`src/rtl/pc_seq_pkg.sv`:
```
// Shared types and default constants for the program-counter sequencer.
package pc_seq_pkg;

  typedef enum logic [3:0] {
    RUN,
    INT_SAVE,
    INT_VEC,
    RV_LO,
    RV_HI,
    RV_LD,
    IV_LO,
    IV_HI,
    IV_LD
  } pc_seq_state_e;

  localparam int unsigned DEF_PC_W        = 32;
  localparam int unsigned DEF_INSTR_BYTES = 2;
  localparam int unsigned DEF_RESET_PC    = 32;
  localparam int unsigned DEF_INT_PC      = 0;

endpackage

```
`src/rtl/pc_next_sel.sv`:
```
// Next-PC priority mux: return beats jump, which beats sequential increment.
module pc_next_sel #(
  parameter int unsigned PC_W        = 32,
  parameter int unsigned INSTR_BYTES = 2
) (
  input  logic [PC_W-1:0] pc,
  input  logic            ret_taken,
  input  logic [PC_W-1:0] ret_pc,
  input  logic            jump_taken,
  input  logic [PC_W-1:0] jump_target,
  output logic [PC_W-1:0] tgt,
  output logic            redirect
);

  always_comb begin
    if (ret_taken)
      tgt = ret_pc;
    else if (jump_taken)
      tgt = jump_target;
    else
      tgt = pc + PC_W'(INSTR_BYTES); // modulo 2^PC_W, no carry out
  end

  assign redirect = ret_taken | jump_taken;

endmodule

```
`src/rtl/pc_sequencer.sv`:
```
// Program counter owner and fetch-address sequencer with interrupt entry handshake.
// Define PC_SEQ_VECTOR_FETCH_EN to load reset/interrupt PCs indirectly from a vector table.
module pc_sequencer
  import pc_seq_pkg::*;
#(
  parameter int unsigned    PC_W        = DEF_PC_W,
  parameter int unsigned    INSTR_BYTES = DEF_INSTR_BYTES,
  parameter logic [PC_W-1:0] RESET_PC   = PC_W'(DEF_RESET_PC),
  parameter logic [PC_W-1:0] INT_PC     = PC_W'(DEF_INT_PC)
) (
  input  logic            clk,
  input  logic            reset,
  input  logic            stall,
  input  logic            jump_taken,
  input  logic [PC_W-1:0] jump_target,
  input  logic            ret_taken,
  input  logic [PC_W-1:0] ret_pc,
  input  logic            int_req,
  input  logic            int_push_ack,
  output logic [PC_W-1:0] pc,
  output logic            pc_valid,
  output logic            flush,
  output logic            int_push_valid,
  output logic [PC_W-1:0] int_push_pc,
  output logic            int_ack
`ifdef PC_SEQ_VECTOR_FETCH_EN
  ,
  output logic            vec_rd_en,
  output logic [PC_W-1:0] vec_rd_addr,
  input  logic [15:0]     vec_rd_data
`endif
);

`ifdef PC_SEQ_VECTOR_FETCH_EN
  localparam pc_seq_state_e RESET_STATE = RV_LO;
  localparam pc_seq_state_e VEC_STATE   = IV_LO;
`else
  localparam pc_seq_state_e RESET_STATE = RUN;
  localparam pc_seq_state_e VEC_STATE   = INT_VEC;
`endif

  pc_seq_state_e   state_reg, state_next;
  logic [PC_W-1:0] pc_reg, pc_next;
  logic [PC_W-1:0] push_pc_reg, push_pc_next;
  logic            push_valid_reg, push_valid_next;
  logic            flush_reg, flush_next;
  logic            int_ack_reg, int_ack_next;
  logic            pending_reg, pending_next;
  // A request seen while an entry is already in service is kept for a follow-up entry.
  logic            rearm_reg, rearm_next;
  logic [PC_W-1:0] tgt;
  logic            redirect;
`ifdef PC_SEQ_VECTOR_FETCH_EN
  logic [15:0]     vec_lo_reg, vec_lo_next;
`endif

  pc_next_sel #(
    .PC_W        (PC_W),
    .INSTR_BYTES (INSTR_BYTES)
  ) u_next_sel (
    .pc          (pc_reg),
    .ret_taken   (ret_taken),
    .ret_pc      (ret_pc),
    .jump_taken  (jump_taken),
    .jump_target (jump_target),
    .tgt         (tgt),
    .redirect    (redirect)
  );

  always_ff @(posedge clk or negedge reset) begin
    if (!reset) begin
      state_reg      <= RESET_STATE;
      pc_reg         <= RESET_PC;
      push_pc_reg    <= '0;
      push_valid_reg <= 1'b0;
      flush_reg      <= 1'b0;
      int_ack_reg    <= 1'b0;
      pending_reg    <= 1'b0;
      rearm_reg      <= 1'b0;
`ifdef PC_SEQ_VECTOR_FETCH_EN
      vec_lo_reg     <= '0;
`endif
    end else begin
      state_reg      <= state_next;
      pc_reg         <= pc_next;
      push_pc_reg    <= push_pc_next;
      push_valid_reg <= push_valid_next;
      flush_reg      <= flush_next;
      int_ack_reg    <= int_ack_next;
      pending_reg    <= pending_next;
      rearm_reg      <= rearm_next;
`ifdef PC_SEQ_VECTOR_FETCH_EN
      vec_lo_reg     <= vec_lo_next;
`endif
    end
  end

  always_comb begin
    state_next      = state_reg;
    pc_next         = pc_reg;
    push_pc_next    = push_pc_reg;
    push_valid_next = push_valid_reg;
    flush_next      = 1'b0;
    int_ack_next    = 1'b0;
    pending_next    = pending_reg | int_req;
    rearm_next      = 1'b0;
`ifdef PC_SEQ_VECTOR_FETCH_EN
    vec_lo_next     = vec_lo_reg;
`endif
    case (state_reg)
      RUN: begin
        if (!stall) begin
          // The redirect target is saved as the return PC so no instruction is skipped.
          if (pending_reg || int_req) begin
            push_pc_next    = tgt;
            push_valid_next = 1'b1;
            flush_next      = 1'b1;
            state_next      = INT_SAVE;
          end else begin
            pc_next    = tgt;
            flush_next = redirect;
          end
        end
      end
      INT_SAVE: begin
        rearm_next = rearm_reg | int_req;
        if (int_push_ack) begin
          push_valid_next = 1'b0;
          state_next      = VEC_STATE;
        end
      end
      INT_VEC: begin
        pc_next      = INT_PC;
        int_ack_next = 1'b1;
        pending_next = rearm_reg | int_req;
        state_next   = RUN;
      end
`ifdef PC_SEQ_VECTOR_FETCH_EN
      RV_LO: state_next = RV_HI;
      RV_HI: begin
        vec_lo_next = vec_rd_data;
        state_next  = RV_LD;
      end
      RV_LD: begin
        pc_next    = PC_W'({vec_rd_data, vec_lo_reg});
        state_next = RUN;
      end
      IV_LO: begin
        rearm_next = rearm_reg | int_req;
        state_next = IV_HI;
      end
      IV_HI: begin
        rearm_next  = rearm_reg | int_req;
        vec_lo_next = vec_rd_data;
        state_next  = IV_LD;
      end
      IV_LD: begin
        pc_next      = PC_W'({vec_rd_data, vec_lo_reg});
        int_ack_next = 1'b1;
        pending_next = rearm_reg | int_req;
        state_next   = RUN;
      end
`endif
      default: state_next = RUN;
    endcase
  end

`ifdef PC_SEQ_VECTOR_FETCH_EN
  // Low half is read at the vector address, high half at the next 16-bit word.
  always_comb begin
    vec_rd_en   = (state_reg == RV_LO) || (state_reg == RV_HI) ||
                  (state_reg == IV_LO) || (state_reg == IV_HI);
    vec_rd_addr = ((state_reg == RV_LO) || (state_reg == RV_HI)) ? RESET_PC : INT_PC;
    if ((state_reg == RV_HI) || (state_reg == IV_HI))
      vec_rd_addr = vec_rd_addr + PC_W'(2);
  end
`endif

  assign pc             = pc_reg;
  assign pc_valid       = (state_reg == RUN);
  assign flush          = flush_reg;
  assign int_push_valid = push_valid_reg;
  assign int_push_pc    = push_pc_reg;
  assign int_ack        = int_ack_reg;

endmodule
```
`config.mk`:
```
export PLATFORM = asap7
export DESIGN_NAME = pc_sequencer
export DESIGN_NICKNAME = d
export VERILOG_FILES = /design/src/rtl/pc_seq_pkg.sv /design/src/rtl/pc_next_sel.sv /design/src/rtl/pc_sequencer.sv
export SDC_FILE = /design/constraint.sdc
export NUM_CORES = 1
export LEC_CHECK = 0
export ABC_AREA = 1
export BUFFER_PORTS_ARGS = -buffer_cell BUFx2_ASAP7_75t_R
export CAP_MARGIN = 10
export CORE_AREA = 1.5 1.5 13.8 14
export CORNER = TC
export CTS_CLUSTER_SIZE = 30
export DETAILED_ROUTE_END_ITERATION = 12
export DIE_AREA = 0 0 15.3 15.5
export GPL_ROUTABILITY_DRIVEN = 1
export PLACE_DENSITY_LB_ADDON = 0.08
export RECOVER_POWER = 25
export SETUP_SLACK_MARGIN = 10.0
export SLEW_MARGIN = 20
export SYNTH_ARGS = -nofsm -noshare
export SYNTH_HDL_FRONTEND = slang
export SYNTH_SLANG_ARGS = --single-unit
```
`constraint.sdc`:
```
# times in ps, capacitances in fF
create_clock -name clk -period 317 [get_ports clk]
set_input_delay 15.85 -clock clk [delete_from_list [all_inputs] [get_ports clk]]
set_output_delay 15.85 -clock clk [all_outputs]
set_load 1 [all_outputs]
```
==> results of run 1 <==
[power by group through the flow]
| stage | Combinational [mW] | Clock, mW | Sequential, mW |
|---|---|---|---|
| after floorplan | 0.511 | 0 | 0.511 |
| after global placement | 0.720 | 0 | 0.521 |
| after detailed placement | 0.725 | 0 | 0.523 |
| after CTS | 0.757 | 0.171 | 0.515 |
| after global routing | 0.803 | 0.179 | 0.521 |
| final | 0.757 | 0.168 | 0.513 |
[cell usage after synthesis]
master,count
INVx2,5
OA21x2,24
AO21x2,1
AOI22x1,4
AND2x4,1
OAI22x1,5
BUFx5,1
OAI21x1,48
BUFx3,8
NAND2x1,64
DFFASRHQNx1,71
TIEHIx1,1
AOI21x1,71
AO22x1,6
NOR3x1,1
AND4x1,2
NAND3x1,1
XOR2x2,3
NOR2x2,5
AO21x1,17
AND2x2,44
NOR2x1,84
BUFx2,18
OR3x1,1
INVx1,88
AO32x1,1
INVx3,1
NAND2x2,5
AND3x1,5
[worst min-delay path by stage]
stage | start | to | slack [ps] | cells after the start
after floorplan | reset | pc[5]$_DFFE_PN1P_ | -11 | 0
after global placement | reset | int_push_pc[16]$_DFFE_PN0P_ | 37 | 1
after detailed placement | reset | int_push_pc[16]$_DFFE_PN0P_ | 38 | 1
after CTS | stall | flush$_DFF_PN0_ | 0.003 | 4
after global routing | ret_pc[29] | int_push_pc[29]$_DFFE_PN0P_ | 2 | 5
final | reset | pc[7]$_DFFE_PN0P_ | 5 | 4
[per-stage QoR]
step | std cells | instance area [um2] | setup WS [ps] | util [%]
3_5_place_dp | 873 | 88.6 | 26.3 | 59.5
6_report | 975 | 96.4 | 13.5 | 64.7
2_1_floorplan | 656 | 76.4 | 43.1 | -
5_1_grt | 975 | 96.4 | 4.70 | 64.7
3_3_place_gp | 873 | 88.6 | 33.3 | 59.5
4_1_cts | 970 | 96.1 | 13.8 | 64.5
[cells by family (layout without fill, tap and decap cells)]
kind of cell / count (synthesis) / count (layout) / share of synthesized area, %
buffers and inverters: 121 / 350 / 8.64
AOI/OAI and AO/OA: 177 / 177 / 27.4
and+or+nand+nor: 213 / 213 / 26.5
xor gates and xnor gates: 3 / 3 / 0.656
other: 1 / 71 / 0.0596
DFF: 71 / 71 / 36.7
[worst max-delay path, stage by stage (launching register included)]
cell and delay, ps:
DFFASRHQNx1 77, NOR2x2 31, NAND2x2 26, NOR2x2 26, NAND2x2 26, INVx3 15, AND2x4 22, OAI21x1 13
AOI21x1 15, OAI21x1 14, BUFx2 21
[cell type report]
type / count / area [um2]
well taps: 90 / 2.62
multi-input cells: 393 / 40.1
repair buffers: 240 / 17.9
clock buffers: 9 / 0.919
fillers: 879 / 52.5
clock inverters: 7 / 0.583
flip-flops and latches: 71 / 26.9
tie cells: 71 / 3.11
inverters: 94 / 4.24
[per-layer routing]
metal  global-route usage (%)  part of all wire [%]  vias to the layer above  wire [um]
M5                       3.10                   4.4                        0         82
M6                          0                     0                        0          0
M4                       3.72                    11                       92        211
M7                          0                     0                        -          0
M1                          -                     -                     2362          -
M3                       19.8                    49                      432        924
M2                       21.1                    35                     3279        662
[repair_timing]
action,4_1_cts,5_1_grt
setup endpoints to repair,0,8
endpoints found under the hold margin,92,2
setup buffers,0,3
hold buffers,81,2
resized for setup,0,1
==> results_dict.tcl, run 1 <==
set metrics [dict create \
    status "completed" \
    synth_top_area_share_pct 36.7 \
    reg2reg_depth 10 \
    power_switching_uw 626 \
    remaining_drc_errors 0 \
    cts_root_buf "BUFx4" \
    worstPathMaxFanout 5 \
    r2r_start "pc[1]$_DFFE_PN0P_" \
    firstDrtPassIters 2 \
    synth_cell_types 29 \
    num_vias 6165 \
    ctsHtreeMaxLevel 3 \
    most-common-layout-cells "223 x BUFx2, 86 x INVx1, 83 x NOR2x1" \
    syn_area_um2 73.4 \
    worstPathArrival_ps 353 \
    io_pins 139 \
    routed_via_density 6.32 \
    routed_wl_mm 1.88 \
    port-buffer-count 138 \
    slew_viol_final 0 \
    numCtsBuffers 9 \
    areaGrowthSynthToFinish_pct 31.4 \
    grt_pass1_wl_mm 2.97 \
    p_leak_nw 68.8 \
    finalHoldViolations 0 \
    fin_worst_skew_ps 5.00 \
    regToRegEndpoint "pc[27]$_DFFE_PN0P_" \
    drt-initial-drc-count 126 \
    maxCapViolations 0 \
    drive_gt1_share_pct 39.3 \
    slew_headroom_pct 45.7 \
    avgSynthCellArea_um2 0.125 \
    fin_tns_setup_ps 0 \
    antenna_left 0 \
    crit_type "reg2reg" \
    switching_share_pct 43.5 \
    post-dp-hpwl_mm 1.47 \
    die_y_um 15.5 \
    ys_top_cells_by_area "DFFASRHQNx1 37%, AOI21x1 11%, NOR2x1 10%" \
    endpoint "pc[27]$_DFFE_PN0P_" \
    rrSetupSlack_ps 14 \
    clock_latency_ps 66 \
    final_common_cell "BUFx2" \
    clockBufferDepth 2 \
    gp_congestion 0.562 \
    ys_warn_count 1 \
    worstSetupStartpoint "pc[1]$_DFFE_PN0P_" \
    hold_ws_ps 4.52 \
    clkPwrFrac_pct 11.7 \
    hold_class "in2async" \
    seq_power_share_pct 35.7 \
    finalPower_mw 1.44 \
    grt_max_degree 37 \
    timing.final.crit_period_ps 303 \
    finalSetupViolCount 0 \
    crit_path_start_kind "register" \
    cp-end-kind "register" \
    clkSlewWorstSetupHoldPaths_ps 24 \
    cts.sinks 71 \
    fin_nets 951 \
    worstMarginPinSlew_ps 174 \
    die_w_um 15.3 \
    p_int_uw 813 \
    seq_area_frac_synth_pct 36.7 \
    route.detailed.wl_per_inst_um 1.93 \
    n_antenna_cell 0 \
    grt_pass1_vias 5910 \
    start_util_pct 49.3 \
    max_freq_ghz 3.30 \
    overflow 0 \
    ys_ff_latch 71 \
    syn_inst 586 \
    fin_crit_sh_pct 95.7 \
    peakVddDrop_mv 5.23 \
    combPwrFrac_pct 52.6 \
    fp.dieArea_um2 237 \
    yosysTopAreaCell "DFFASRHQNx1" \
    power_density_mw_per_mm2 14900 \
    rows 45 \
    rsz0062_at_grt "true" \
    fp.coreArea_um2 149 \
    cts_tree "done" \
    grt_usage_pct 9.78 \
    cp.required_ps 367 \
]
Note: power is estimated with default switching activity, not from simulation.
==> inputs of run 2 (changes only) <==
--- a/config.mk
+++ b/config.mk
@@ -5,18 +5,18 @@
 export SDC_FILE = /design/constraint.sdc
 export NUM_CORES = 1
 export LEC_CHECK = 0
-export ABC_AREA = 1
 export BUFFER_PORTS_ARGS = -buffer_cell BUFx2_ASAP7_75t_R
 export CAP_MARGIN = 10
-export CORE_AREA = 1.5 1.5 13.8 14
+export CORE_AREA = 1.5 1.5 13.2 13.4
 export CORNER = TC
 export CTS_CLUSTER_SIZE = 30
 export DETAILED_ROUTE_END_ITERATION = 12
-export DIE_AREA = 0 0 15.3 15.5
+export DIE_AREA = 0 0 14.7 14.9
 export GPL_ROUTABILITY_DRIVEN = 1
 export PLACE_DENSITY_LB_ADDON = 0.08
 export RECOVER_POWER = 25
 export SETUP_SLACK_MARGIN = 10.0
+export SKIP_CTS_REPAIR_TIMING = 1
 export SLEW_MARGIN = 20
 export SYNTH_ARGS = -nofsm -noshare
 export SYNTH_HDL_FRONTEND = slang
==> results_dict.tcl, run 2 <==
set metrics [dict create \
    status "finished with violations" \
    violations "negative setup slack" \
    post-dp-hpwl_mm 1.47 \
    p_int_uw 720 \
    overflow 0 \
    yosysTopAreaCell "DFFASRHQNx1" \
    cts.sinks 71 \
    grt_pass1_wl_mm 2.93 \
    ctsHtreeMaxLevel 3 \
    grt_max_degree 41 \
    drive_gt1_share_pct 48.5 \
    num_vias 6139 \
    placed_area_um2 84.1 \
    finalNonFillerCells 871 \
    clkSlewWorstSetupHoldPaths_ps 25 \
    gp_congestion 0.597 \
    ys_warn_count 1 \
    slew_headroom_pct 41.0 \
    fp.dieArea_um2 219 \
    ys_ff_latch 71 \
    setup_slack_ps -0.321 \
    firstDrtPassIters 4 \
    synth_most_common_cell "INVx1" \
    fin_area_um2 90.3 \
    route.detailed.wl_per_inst_um 2.31 \
    antenna_left 0 \
    cp-end-kind "register" \
    clockBufferDepth 2 \
    synth_common_cells "80 x INVx1, 71 x DFFASRHQNx1, 31 x AND2x2" \
    final_common_cell "BUFx2" \
    areaGrowthSynthToFinish_pct 34.5 \
    cts_tree "done" \
    routed_wl_mm 2.01 \
    rsz0062_at_grt "true" \
    worstPathMaxFanout 14 \
    maxCapViolations 0 \
    m4_length_um 270 \
    fin_tns_setup_ps -0.321 \
    worstPathArrival_ps 376 \
    syn_inst 490 \
    peakVddDrop_mv 4.85 \
    place_inst 794 \
    numCtsBuffers 9 \
    die_y_um 14.9 \
    finalSetupViolCount 1 \
    ys_top_cells_by_area "DFFASRHQNx1 40%, INVx1 5.2%, AND2x2 4.0%" \
    routed_via_density 7.05 \
    hold_class "in2reg" \
    fin_nets 851 \
    n_antenna_cell 0 \
    port-buffer-count 138 \
    fp.coreArea_um2 135 \
    synthFlopType "DFFASRHQNx1" \
    utilization_pct 66.7 \
    async_flop_share_pct 100 \
    crit_path_start_kind "register" \
    power_density_mw_per_mm2 12500 \
    finalHoldViolations 0 \
    wl_m3_um 962 \
    most-common-layout-cells "194 x BUFx2, 80 x INVx1, 71 x DFFASRHQNx1, 71 x TIEHIx1, 43 x BUFx3" \
    seq_power_share_pct 35.8 \
    die_w_um 14.7 \
    power_switching_uw 410 \
    grt_pass1_vias 5409 \
    slew_viol_final 0 \
    m2Wirelength_um 678 \
    cp.required_ps 375 \
    clock_latency_ps 65 \
    timing.final.crit_period_ps 317 \
    max_freq_ghz 3.15 \
    switching_share_pct 36.3 \
    avgSynthCellArea_um2 0.137 \
    start_util_pct 49.6 \
    clkPwrFrac_pct 16.8 \
    rows 43 \
    remaining_drc_errors 0 \
    cts_root_buf "BUFx4" \
    combPwrFrac_pct 47.4 \
    grt_usage_pct 10.8 \
    synth_cell_types 40 \
    synth_top_area_share_pct 40.1 \
    seq_area_frac_synth_pct 40.1 \
    crit_type "reg2reg" \
    drt-initial-drc-count 108 \
    io_pins 139 \
    fin_crit_sh_pct 100 \
    syn_area_um2 67.1 \
    worstMarginPinSlew_ps 189 \
    p_leak_nw 69.5 \
    fin_worst_skew_ps 4.88 \
]
-- run 2: final timing paths --
kind	endpoint	start	depth (start not counted)	slack, ps
worst max register to register	pc[30]$_DFFE_PN0P_	pc[5]$_DFFE_PN1P_	5	-0.3
worst min register to register	int_push_pc[25]$_DFFE_PN0P_	int_push_pc[25]$_DFFE_PN0P_	1	56
max in group asynchronous	int_push_pc[18]$_DFFE_PN0P_	reset	5	221
min in group asynchronous	pc[5]$_DFFE_PN1P_	reset	5	9
worst max-delay path	pc[30]$_DFFE_PN0P_	pc[5]$_DFFE_PN1P_	5	-0.3
worst min-delay path	int_push_pc[5]$_DFFE_PN0P_	ret_pc[5]	5	4
-- run 2: metal layers --
metal  global-route usage [%]  part of all wire, %
M2                       23.9                   34
M3                       21.1                   48
M4                       3.82                   13
M5                       4.00                  4.9
M6                          0                    0
M7                          0                    0
-- run 2: logic make-up (layout without fill, tap and decap cells) --
kind of cell	count (synthesis)	in the layout	share of synthesized area, %
compound gates	154	154	28.4
simple gates	146	146	20.5
buf+inv	112	337	9.40
flops	71	71	40.1
xor+xnor	6	6	1.45
other cells	1	71	0.0651
-- run 2: critical path, cell delays in order, from the launching register on --
cell	delay, ps
DFFASRHQNx1	64
OR5x2	63
OR4x2	75
OR3x1	45
OR3x1	30
AO32x1	32
-- run 2: layout make-up --
type                            count  area (um2)
Fill cell                         766        45.1
Multi-Input combinational cell    306        33.9
Sequential cell                    71        26.9
Timing Repair Buffer              240        18.5
Inverter                           81        3.60
Tie cell                           71        3.11
Tap cell                           86        2.51
Clock buffer                       14        1.59
Clock inverter                      2       0.160
-- run 2: metrics by stage --
stage               total power, mW  hold slack [ps]  setup slack, ps
finish                         1.13             3.98           -0.321
global route                   1.17             1.42            -4.87
CTS                            1.12            -28.3            -1.03
detailed placement            0.932             43.8             2.75
global placement              0.927             43.0             4.37
floorplan                     0.739            -10.8            -3.46
-- run 2: power groups by stage --
stage	sequential [mW]	combinational (mW)	clock, mW
2_1_floorplan	0.411	0.328	0
3_3_place_gp	0.409	0.519	0
3_5_place_dp	0.410	0.522	0
4_1_cts	0.404	0.524	0.189
5_1_grt	0.409	0.565	0.198
6_report	0.404	0.536	0.190
==> inputs of run 3 (changes only) <==
--- a/config.mk
+++ b/config.mk
@@ -7,11 +7,13 @@
 export LEC_CHECK = 0
 export BUFFER_PORTS_ARGS = -buffer_cell BUFx2_ASAP7_75t_R
 export CAP_MARGIN = 10
-export CORE_AREA = 1.5 1.5 13.2 13.4
+export CELL_PAD_IN_SITES_DETAIL_PLACEMENT = 0
+export CELL_PAD_IN_SITES_GLOBAL_PLACEMENT = 1
+export CORE_AREA = 1 1 13.8 14
 export CORNER = TC
 export CTS_CLUSTER_SIZE = 30
 export DETAILED_ROUTE_END_ITERATION = 12
-export DIE_AREA = 0 0 14.7 14.9
+export DIE_AREA = 0 0 14.8 15
 export GPL_ROUTABILITY_DRIVEN = 1
 export PLACE_DENSITY_LB_ADDON = 0.08
 export RECOVER_POWER = 25
==> results_dict.tcl, run 3 (synthesized netlist as in run 2, its figures left out) <==
set metrics [dict create \
    status "completed" \
    multi_input_comb_area_um2 34.0 \
    worstPathArrival_ps 375 \
    num_vias 6139 \
    fin_area_um2 91.6 \
    max_freq_ghz 3.17 \
    hold_class "in2reg" \
    fp.dieArea_um2 222 \
    die_w_um 14.8 \
    peakVddDrop_mv 3.06 \
    worstSetupStartpoint "pc[4]$_DFFE_PN0P_" \
    fin_nets 860 \
    areaGrowthSynthToFinish_pct 36.5 \
    power_density_mw_per_mm2 12500 \
    crit_path_start_kind "register" \
    r2r_start "pc[4]$_DFFE_PN0P_" \
    drt-initial-drc-count 132 \
    firstDrtPassIters 4 \
    overflow 0 \
    routed_via_density 6.92 \
    drive_gt1_share_pct 49.1 \
    cp-end-kind "register" \
    grt_max_degree 31 \
    fillers 907 \
    finalHoldViolations 0 \
    setup_slack_ps 1.93 \
    post-dp-hpwl_mm 1.51 \
    io_pins 139 \
    post-place-ws_ps 0.268 \
    regArea_um2 26.9 \
    most-common-layout-cells "196 x BUFx2, 80 x INVx1, 71 x DFFASRHQNx1, 71 x TIEHIx1, 47 x BUFx3" \
    rsz0062_at_grt "true" \
    gp_congestion 0.580 \
    maxCapViolations 0 \
    finalPower_mw 1.14 \
    port-buffer-count 138 \
    seq_power_share_pct 35.5 \
    fin_worst_skew_ps 4.73 \
    cts_tree "done" \
    remaining_drc_errors 0 \
    routed_wl_mm 1.97 \
    placed_area_um2 84.9 \
    clkSlewWorstSetupHoldPaths_ps 22 \
    start_util_pct 41.5 \
    crit_type "reg2reg" \
    route.detailed.wl_per_inst_um 2.23 \
    p_int_uw 736 \
    timing.final.crit_period_ps 315 \
    n_antenna_cell 0 \
    power_switching_uw 405 \
    clockBufferDepth 2 \
    worstMarginPinSlew_ps 144 \
    numCtsBuffers 9 \
    grt_usage_pct 10.7 \
    combPwrFrac_pct 46.9 \
    cts.sinks 71 \
    finalSetupViolCount 0 \
    antenna_left 0 \
    cts_root_buf "BUFx4" \
    grt_pass1_vias 5549 \
    p_leak_nw 71.5 \
    fin_crit_sh_pct 99.4 \
    die_y_um 15 \
    grt_pass1_wl_mm 2.93 \
    clkPwrFrac_pct 17.6 \
    slew_viol_final 0 \
    utilization_pct 56.7 \
    final_common_cell "BUFx2" \
    fp.coreArea_um2 162 \
    worstPathMaxFanout 6 \
    ctsHtreeMaxLevel 3 \
    clock_latency_ps 65 \
    hp-start "jump_target[16]" \
    switching_share_pct 35.5 \
    rows 47 \
    cp.required_ps 377 \
    slew_headroom_pct 55.1 \
]
-- run 3: path summary, 6_finish.rpt --
check / end / slack, ps / depth (start not counted)
min: int_push_pc[16]$_DFFE_PN0P_ / 5 / 4
min in group asynchronous: pc[5]$_DFFE_PN1P_ / 13 / 5
max reg2reg: int_push_pc[28]$_DFFE_PN0P_ / 2 / 6
max in group asynchronous: int_push_pc[1]$_DFFE_PN0P_ / 237 / 5
min reg2reg: int_push_valid$_DFFE_PN0P_ / 56 / 1
max: int_push_pc[28]$_DFFE_PN0P_ / 2 / 6
-- run 3: per-stage QoR --
stage               hold WS [ps]  TNS (ps)  instances
floorplan                  -10.8     -10.1        560
global placement            42.1         0        810
detailed placement          42.5         0        810
CTS                        -31.1     -5.28        825
global route                1.20     -15.3        887
finish                      4.70         0        887
-- run 3: area by class of cell --
class | count | area share [%]
timing repair buffer | 249 | 21.1
clock inverter | 1 | 0.0955
tie | 71 | 3.39
clock buffer | 14 | 1.94
multi-input combinational | 306 | 37.2
sequential | 71 | 29.4
inverter | 81 | 3.93
tap | 94 | 2.99
-- run 3: layer usage --
layer	wire (um)	up-vias	GRT usage (%)
M7	0	-	0
M6	0	0	0
M5	96	0	4.11
M4	184	90	2.83
M3	976	421	21.7
M2	717	3385	23.5
M1	-	2243	-
-- run 3: power groups by stage --
stage / Clock (mW) / Combinational [mW] / Sequential [mW]
after floorplan: 0 / 0.328 / 0.411
after global placement: 0 / 0.520 / 0.411
after detailed placement: 0 / 0.521 / 0.411
after CTS: 0.202 / 0.523 / 0.405
after global routing: 0.211 / 0.565 / 0.410
final: 0.201 / 0.535 / 0.405
-- run 3: critical path: stages, from the launching register on --
cell         delay [ps]
DFFASRHQNx1          64
OR5x2                65
BUFx6f               23
OR4x2                57
OR4x1                40
OA211x2              35
OA22x2               26
